File: config.mk
export PLATFORM = ihp-sg13g2
export DESIGN_NAME = param_info_responder
export DESIGN_NICKNAME = d
export VERILOG_FILES = /design/src/rtl/param_info_responder.sv
export SDC_FILE = /design/constraint.sdc
export NUM_CORES = 1
export LEC_CHECK = 0
export BUFFER_PORTS_ARGS = -buffer_cell sg13g2_buf_2
export CAP_MARGIN = 20
export CORE_MARGIN = 20
export CORE_UTILIZATION = 50
export DETAILED_ROUTE_END_ITERATION = 8
export MAX_ROUTING_LAYER = Metal4
export PLACE_DENSITY = 0.73
export REMOVE_ABC_BUFFERS = 1
export SKIP_CTS_REPAIR_TIMING = 1
export SLEW_MARGIN = 20
export SYNTH_ARGS = -nofsm -noshare
export SYNTH_HDL_FRONTEND = slang
export SYNTH_SLANG_ARGS = --single-unit
File: constraint.sdc
create_clock -name clk -period 1.3 [get_ports clk]
set_input_delay 0.195 -clock clk [delete_from_list [all_inputs] [get_ports clk]]
set_output_delay 0.195 -clock clk [all_outputs]
set_load 0.05 [all_outputs]
File: src/rtl/param_info_responder.sv
// rtl/param_info_responder.sv - streams parameter name/value records on request; `PARAM_INFO_COUNT_EN adds query_count and entry 0xFE
module param_info_responder #(
  parameter bit SOME_BIT_PARAM = 1'b0,
  parameter int SOME_INT_PARAM = 0
) (
  input  logic        clk,
  input  logic        rst,
  input  logic        req_valid,
  output logic        req_ready,
  input  logic [7:0]  req_index,
  output logic        rsp_valid,
  input  logic        rsp_ready,
  output logic [7:0]  rsp_data,
  output logic        rsp_last,
  output logic        rsp_err
`ifdef PARAM_INFO_COUNT_EN
  ,
  output logic [15:0] query_count
`endif
);

  typedef enum logic [2:0] {
    S_IDLE  = 3'd0,
    S_NAME  = 3'd1,
    S_SEP   = 3'd2,
    S_VALUE = 3'd3,
    S_ERR   = 3'd4
  } state_t;

  localparam logic [111:0] NAME_BIT  = "SOME_BIT_PARAM";
  localparam logic [111:0] NAME_INT  = "SOME_INT_PARAM";
  localparam logic [111:0] NAME_CNT  = "QUERY_COUNT___";
  localparam logic [3:0]   LAST_CHAR = 4'd13;

  state_t       state, state_n;
  logic [3:0]   char_cnt, char_cnt_n;
  logic [1:0]   byte_cnt, byte_cnt_n;
  logic [1:0]   entry, entry_n;
  logic [31:0]  value, value_n;
  logic [31:0]  query_value;
  logic [111:0] name_n;
  logic [1:0]   query_entry;
  logic         accept;
  logic         advance;
  logic         index_ok;

  logic         req_ready_d;
  logic         rsp_valid_d;
  logic [7:0]   rsp_data_d;
  logic         rsp_last_d;
  logic         rsp_err_d;

  assign accept  = req_valid && req_ready && (state == S_IDLE);
  assign advance = rsp_valid && rsp_ready;

`ifdef PARAM_INFO_COUNT_EN
  logic [15:0] count_q;
  assign query_count = count_q;
  assign index_ok    = (req_index < 8'd2) || (req_index == 8'hFE);
`else
  assign index_ok    = (req_index < 8'd2);
`endif

  // The value is snapshotted at acceptance so the count reports its pre-increment value.
  always_comb begin
    query_value = 32'd0;
    query_entry = 2'd2;
    case (req_index)
      8'd0: begin
        query_value = {31'd0, SOME_BIT_PARAM};
        query_entry = 2'd0;
      end
      8'd1: begin
        query_value = SOME_INT_PARAM;
        query_entry = 2'd1;
      end
      default: begin
`ifdef PARAM_INFO_COUNT_EN
        query_value = {16'd0, count_q};
`else
        query_value = 32'd0;
`endif
        query_entry = 2'd2;
      end
    endcase
  end

  always_ff @(posedge clk) begin
    if (rst) begin
      state     <= S_IDLE;
      char_cnt  <= 4'd0;
      byte_cnt  <= 2'd0;
      entry     <= 2'd0;
      value     <= 32'd0;
      req_ready <= 1'b0;
      rsp_valid <= 1'b0;
      rsp_data  <= 8'd0;
      rsp_last  <= 1'b0;
      rsp_err   <= 1'b0;
    end else begin
      state     <= state_n;
      char_cnt  <= char_cnt_n;
      byte_cnt  <= byte_cnt_n;
      entry     <= entry_n;
      value     <= value_n;
      req_ready <= req_ready_d;
      rsp_valid <= rsp_valid_d;
      rsp_data  <= rsp_data_d;
      rsp_last  <= rsp_last_d;
      rsp_err   <= rsp_err_d;
    end
  end

`ifdef PARAM_INFO_COUNT_EN
  always_ff @(posedge clk) begin
    if (rst) begin
      count_q <= 16'd0;
    end else if (accept && (count_q != 16'hFFFF)) begin
      count_q <= count_q + 16'd1;
    end
  end
`endif

  always_comb begin
    state_n    = state;
    char_cnt_n = char_cnt;
    byte_cnt_n = byte_cnt;
    entry_n    = entry;
    value_n    = value;
    case (state)
      S_IDLE: begin
        if (accept) begin
          entry_n = query_entry;
          value_n = query_value;
          if (index_ok) begin
            state_n    = S_NAME;
            char_cnt_n = 4'd0;
          end else begin
            state_n = S_ERR;
          end
        end
      end
      S_NAME: begin
        if (advance) begin
          if (char_cnt == LAST_CHAR) begin
            state_n = S_SEP;
          end else begin
            char_cnt_n = char_cnt + 4'd1;
          end
        end
      end
      S_SEP: begin
        if (advance) begin
          state_n    = S_VALUE;
          byte_cnt_n = 2'd3;
        end
      end
      S_VALUE: begin
        if (advance) begin
          if (byte_cnt == 2'd0) begin
            state_n = S_IDLE;
          end else begin
            byte_cnt_n = byte_cnt - 2'd1;
          end
        end
      end
      S_ERR: begin
        if (advance) begin
          state_n = S_IDLE;
        end
      end
      default: state_n = S_IDLE;
    endcase
  end

  always_comb begin
    case (entry_n)
      2'd0:    name_n = NAME_BIT;
      2'd1:    name_n = NAME_INT;
      default: name_n = NAME_CNT;
    endcase
  end

  // Output registers load from the next state, so a stall re-loads identical values.
  always_comb begin
    req_ready_d = (state_n == S_IDLE);
    rsp_valid_d = 1'b0;
    rsp_data_d  = 8'd0;
    rsp_last_d  = 1'b0;
    rsp_err_d   = 1'b0;
    case (state_n)
      S_NAME: begin
        rsp_valid_d = 1'b1;
        rsp_data_d  = name_n[{LAST_CHAR - char_cnt_n, 3'b000} +: 8];
      end
      S_SEP: begin
        rsp_valid_d = 1'b1;
      end
      S_VALUE: begin
        rsp_valid_d = 1'b1;
        rsp_data_d  = value_n[{byte_cnt_n, 3'b000} +: 8];
        rsp_last_d  = (byte_cnt_n == 2'd0);
      end
      S_ERR: begin
        rsp_valid_d = 1'b1;
        rsp_data_d  = 8'hFF;
        rsp_last_d  = 1'b1;
        rsp_err_d   = 1'b1;
      end
      default: begin
        rsp_valid_d = 1'b0;
      end
    endcase
  end

endmodule

==> results of run 1 <==
==> logic make-up after synthesis <==
logic type	count (synthesis)	synth area share, %
AOI/OAI and AO/OA	52	9.98
xor gates and xnor gates	1	0.287
buffers and inverters	21	3.27
DFF	54	52.4
muxes	13	7.83
other	1	0.144
and+or+nand+nor	144	26.1
==> registers in the layout (all words and copies together), names as in the netlist <==
name	flops
value	32
rsp_data	8
char_cnt	4
byte_cnt	2
entry	2
state	2
req_ready	1
rsp_err	1
rsp_last	1
rsp_valid	1
==> synth_stat cells (3+ instances only) <==
| cell type | count |
|---|---|
| dfrbpq_1 | 54 |
| nand4_1 | 3 |
| or3_1 | 3 |
| o21ai_1 | 21 |
| nor4_1 | 4 |
| nor2_1 | 30 |
| buf_2 | 6 |
| and2_1 | 41 |
| a21o_1 | 5 |
| inv_1 | 7 |
| nor2b_1 | 4 |
| nor3_1 | 6 |
| nand2_2 | 3 |
| mux2_1 | 5 |
| nand2_1 | 16 |
| mux4_1 | 8 |
| buf_1 | 6 |
| nand3_1 | 12 |
| a21oi_1 | 22 |
| nand2b_1 | 5 |
| or2_1 | 7 |
| or4_1 | 4 |
==> per-layer routing <==
layer / track usage (%) / up-vias / share of wire [%]
Metal1: - / 1341 / -
Metal2: 17.1 / 1039 / 54
Metal3: 9.31 / 77 / 40
Metal4: 0.453 / 0 / 5.4
Metal5: - / - / 0
==> cells in the final DEF, fill, tap and decap left out, drive strengths merged <==
master / n
inv: 9
nand3: 12
nor3: 7
nor4: 6
nand2: 19
buf: 131
nor2b: 4
nor2: 30
a22oi: 2
xnor2: 1
or3: 3
mux2: 5
tiehi: 54
or4: 4
and2: 41
mux4: 8
a221oi: 2
a21o: 5
nand3b: 2
o21ai: 21
and4: 1
dfrbpq: 54
a21oi: 22
or2: 7
nand4: 3
nand2b: 5
==> path summary, 6_finish.rpt <==
check                                   end  slack, ns  depth (start not counted)
worst max register to register  rsp_data[1]      -0.15                         10
worst min-delay path              rsp_valid       0.14                          2
worst max-delay path            rsp_data[1]      -0.15                         10
worst min register to register     value[8]       0.28                          1
==> worst max-delay path, stage by stage, from the launching register on <==
cell,delay [ns]
dfrbpq_2,0.22
buf_1,0.09
nand4_1,0.12
mux2_1,0.19
buf_2,0.10
and2_2,0.15
buf_8,0.10
nor3_1,0.05
nor4_2,0.16
a21oi_2,0.06
o21ai_1,0.08
==> per-stage QoR <==
stage	power, uW	hold WS [ns]	worst slack, ns	TNS (ns)	util [%]
finish	3170	0.143	-0.150	-0.696	71.0
global route	3270	0.130	-0.274	-1.85	71.0
CTS	3180	0.134	-0.226	-1.19	67.7
detailed placement	2580	0.266	-0.261	-1.75	66.2
global placement	2580	0.263	-0.241	-1.53	66.2
floorplan	2460	0.248	-0.475	-8.96	-
==> final cells by class <==
cell class,count,share of cell area [%]
multi-input cells,210,34.2
clock inverters,2,0.162
flip-flops and latches,54,39.4
repair buffers,122,17.9
inverters,7,0.566
tie cells,54,5.82
clock buffers,9,1.94
==> power by group through the flow <==
stage / Combinational, uW / Clock, uW / Sequential, uW
final: 286 / 594 / 2290
after global routing: 311 / 669 / 2290
after CTS: 266 / 624 / 2290
after detailed placement: 265 / 0 / 2320
after global placement: 262 / 0 / 2320
after floorplan: 93.8 / 0 / 2370
==> flow_summary.yaml, run 1 <==
synthesis:
  synth_seq_cells: 54
  synth_area_leader_cell: "dfrbpq_1"
  synth.avg_cell_area_um2: 17.7
  synth.yosys.seq_area_share_pct: 52.4
  synth_area_leaders: "dfrbpq_1, and2_1, mux4_1, nor2_1, a21oi_1"
  syn_inst: 286
  synthesis.area_um2: 5050
  yosys_warnings: 1
  synth_flop_cell: "dfrbpq_1"
  synth_top_area_share_pct: 52.4
  synth.distinct_cells: 31
clock_tree:
  cts-buffers-inserted: 9
  root_buffer: "buf_4"
  clockBufferDepth: 2
  cts_tree: "built"
  clkSinkCount: 54
  clk_latency_ns: 0.24
  htree_levels: 3
  clkTransAtPathRegs_ns: 0.05
setup_path:
  endpoint_kind: "register"
  critPathMaxFanout: 4
  worstPathRequired_ns: 1.41
  cp-start-kind: "register"
  crit_type: "register to register"
  r2r-start: "state[0]"
  crit_path_start: "state[0]"
  arrival_ns: 1.56
timing:
  relSlewSlack_pct: 92.3
  clock_skew_ns: 0.00774
  fin_crit_ns: 1.45
  post-route-period-util_pct: 112
  hold_violations: 0
  tightest_slew_ns: 0.193
  fanout_violations: 0
  setup_viol: 9
  slew_viol_final: 0
  rsz0062_at_grt: "yes"
  max_freq_ghz: 0.690
  layout_setup_ws_ns: -0.150
pwr:
  peakVddDrop_v: 0.00471
  p_seq_share_pct: 72.2
  power_switching_share_pct: 16.5
  pwr-share-comb_pct: 9.0
  p_leak_uw: 0.211
  power.density_nw_per_um2: 471
  p_int_uw: 2650
  clock_power_share_pct: 18.8
  switching_power_uw: 524
cells_and_area:
  fin_area_um2: 6740
  drive_gt1_share_pct: 20.1
  fin_nets: 470
  multi_input_area_um2: 2300
  final_cells: 458
  syn_to_final_growth_pct: 33.3
  antennaDiodeCount: 0
  fillCellCount: 433
  seq_area_um2: 2650
die:
  start_util_pct: 53.3
  rows: 25
  die_area_um2: 19700
  io_pins: 24
  n_tap_cell: 0
  die_x_um: 141
  die_y_um: 141
  core_area_um2: 9480
placed_design:
  globalplace.congestion: 0.578
  placed_area_um2: 6270
  place.port_buffers: 23
  hpwl_um: 7000
  dpl.cell_count: 434
grt:
  grt_pass1_vias: 2486
  grt_max_degree: 9
  grt_pass1_wl_um: 14600
  antenna_found_initial: 0
  grt-ovfl-total: 0
  grt_usage_pct: 8.98
detailed_routing:
  vias_per_cell: 5.36
  wl_metal2_um: 4940
  postRouteAntennaNets: 0
  vias: 2457
  wl_metal4_um: 490
  routed_wirelength_um: 9110
  firstDrtPassIters: 4
  drc: 0
  wl_per_cell_um: 19.9
  drt_iter0_drc: 174
  metal3_length_um: 3680
outcome:
  failed_checks: "negative setup slack"
  status: "complete, but fails checks"
worst_hold_path:
  hp-start: "rst"
  min_path_type: "primary input to register"
flow_run:
  cap_violations: 0
(Power assumes the default switching activity.)
==> run 2: changes to the inputs <==
- PLACE_DENSITY: 0.73 -> 0.71
- clock period: 1.3 -> 1.8 ns (I/O delays scaled with it)
==> run 2 against run 1 <==
  * The flow now finishes without violations
  * Register-to-register slack better by 0.31 ns
  * Critical path depth is 1 lower
  * Non-clock buffer count is 69 lower
  * Largest cell class unchanged
  * Die area stayed put
  * Via count is 9.7% lower
  * Sequential share of layout area is 5.5 points higher
  * Fmax is 12% lower
  * Combinational power is 44% lower
  * Routed wire length is 8.3% lower
==> flow_summary.yaml, run 2 (synthesized netlist as in run 1, its figures left out) <==
timing:
  tns_ns: 0
  layout_setup_ws_ns: 0.157
  hold_violations: 0
  slew_viol_final: 0
  relSlewSlack_pct: 87.3
  setup_viol: 0
  tightest_slew_ns: 0.317
  fin_crit_ns: 1.64
  max_freq_ghz: 0.608
  rsz0062_at_grt: "no"
  post-route-period-util_pct: 91.3
  fanout_violations: 0
  clock_skew_ns: 0.00437
detailed_routing:
  firstDrtPassIters: 4
  routed_wirelength_um: 8360
  drc: 0
  vias_per_cell: 5.70
  drt_iter0_drc: 179
  postRouteAntennaNets: 0
  wl_per_cell_um: 21.5
  vias: 2218
cells_and_area:
  drive_gt1_share_pct: 10.5
  top_regs: "value (32), rsp_data (8), char_cnt (4)"
  fin_nets: 401
  final_cell_mix: "dfrbpq_1, tiehi, and2_1, nor2_1, buf_1"
  largest_register: "value"
  largest_reg_flops: 32
  antennaDiodeCount: 0
  syn_to_final_growth_pct: 16.6
die:
  die_area_um2: 19700
  die_y_um: 141
  core_area_um2: 9480
  n_tap_cell: 0
  start_util_pct: 53.3
  io_pins: 24
  rows: 25
  die_x_um: 141
pwr:
  peakVddDrop_v: 0.00228
  p_leak_uw: 0.247
  power.density_nw_per_um2: 381
outcome:
  status: "complete, no violations"
grt:
  grt_pass1_wl_um: 14000
  grt_max_degree: 9
  antenna_found_initial: 0
  grt-ovfl-total: 0
  grt_pass1_vias: 2314
  grt_usage_pct: 8.71
setup_path:
  r2r_end: "rsp_data[0]"
  ff2ff_setup_slack_ns: 0.16
  cp-start-kind: "register"
  worstPathRequired_ns: 1.91
  r2r-start: "rsp_err"
  critPathMaxFanout: 8
  crit_type: "register to register"
  endpoint_kind: "register"
  arrival_ns: 1.76
  rr_worst_depth: 9
placed_design:
  place.port_buffers: 23
  globalplace.congestion: 0.568
  hpwl_um: 6620
  pre_cts_ws_ns: 0.0607
clock_tree:
  clkTransAtPathRegs_ns: 0.05
  clk_latency_ns: 0.23
  cts_tree: "built"
  clockBufferDepth: 2
  root_buffer: "buf_4"
  htree_levels: 3
  cts-buffers-inserted: 9
  clkSinkCount: 54
worst_hold_path:
  worstHoldPathCells: 2
  min_path_type: "primary input to register"
  hold_path_end: "entry[1]"
  hp-start: "rst"
flow_run:
  cap_violations: 0
## run 2: cell count changes in the layout (fill, tap and decap cells not counted), sizes merged
cell	previous run	this run
buf	131	62
## run 2: cell type report
class,count,area [um2]
Clock inverter,2,10.9
Multi-Input combinational cell,210,2230
Sequential cell,54,2650
Tie cell,54,392
Inverter,7,38.1
Clock buffer,9,131
Timing Repair Buffer,53,437
Fill cell,506,3590
## run 2: through the flow
step	util (%)	total power [uW]	std cells	hold WS (ns)	area [um2]
6_report	62.1	2240	389	0.212	5890
5_1_grt	62.1	2320	389	0.204	5890
4_1_cts	62.1	2260	389	0.209	5890
3_5_place_dp	60.6	1840	378	0.266	5750
3_3_place_gp	60.6	1830	378	0.264	5750
2_1_floorplan	-	1780	325	0.254	5310
## run 2: routing by layer
layer / track usage (%) / wire length, um / up-vias
Metal5: - / 0 / -
Metal4: 0 / 287 / 0
Metal3: 9.10 / 3460 / 49
Metal2: 16.9 / 4610 / 975
Metal1: - / - / 1194
## run 2: worst max-delay path by stage
stage	to	start	slack, ns
6_report	rsp_data[0]	rsp_err	0.16
5_1_grt	rsp_data[2]	rsp_err	0.01
4_1_cts	rsp_data[2]	rsp_err	0.16
3_5_place_dp	rsp_data[3]	req_index[6]	0.06
3_3_place_gp	rsp_data[0]	req_index[6]	0.13
2_1_floorplan	rsp_data[0]	rsp_err	0.03
## run 2: power breakdown
group / switching (uW) / internal [uW]
sequential: 6.55 / 1650
clock: 244 / 188
combinational: 113 / 45.9
## run 2: critical path, cell delays in order, from the launching register on
cell and delay (ns):
dfrbpq_1 0.28, or2_1 0.16, or4_1 0.16, buf_1 0.14, buf_1 0.12, nand2_2 0.13
nor4_2 0.23, a21oi_1 0.08, or4_1 0.17, nand3_1 0.05
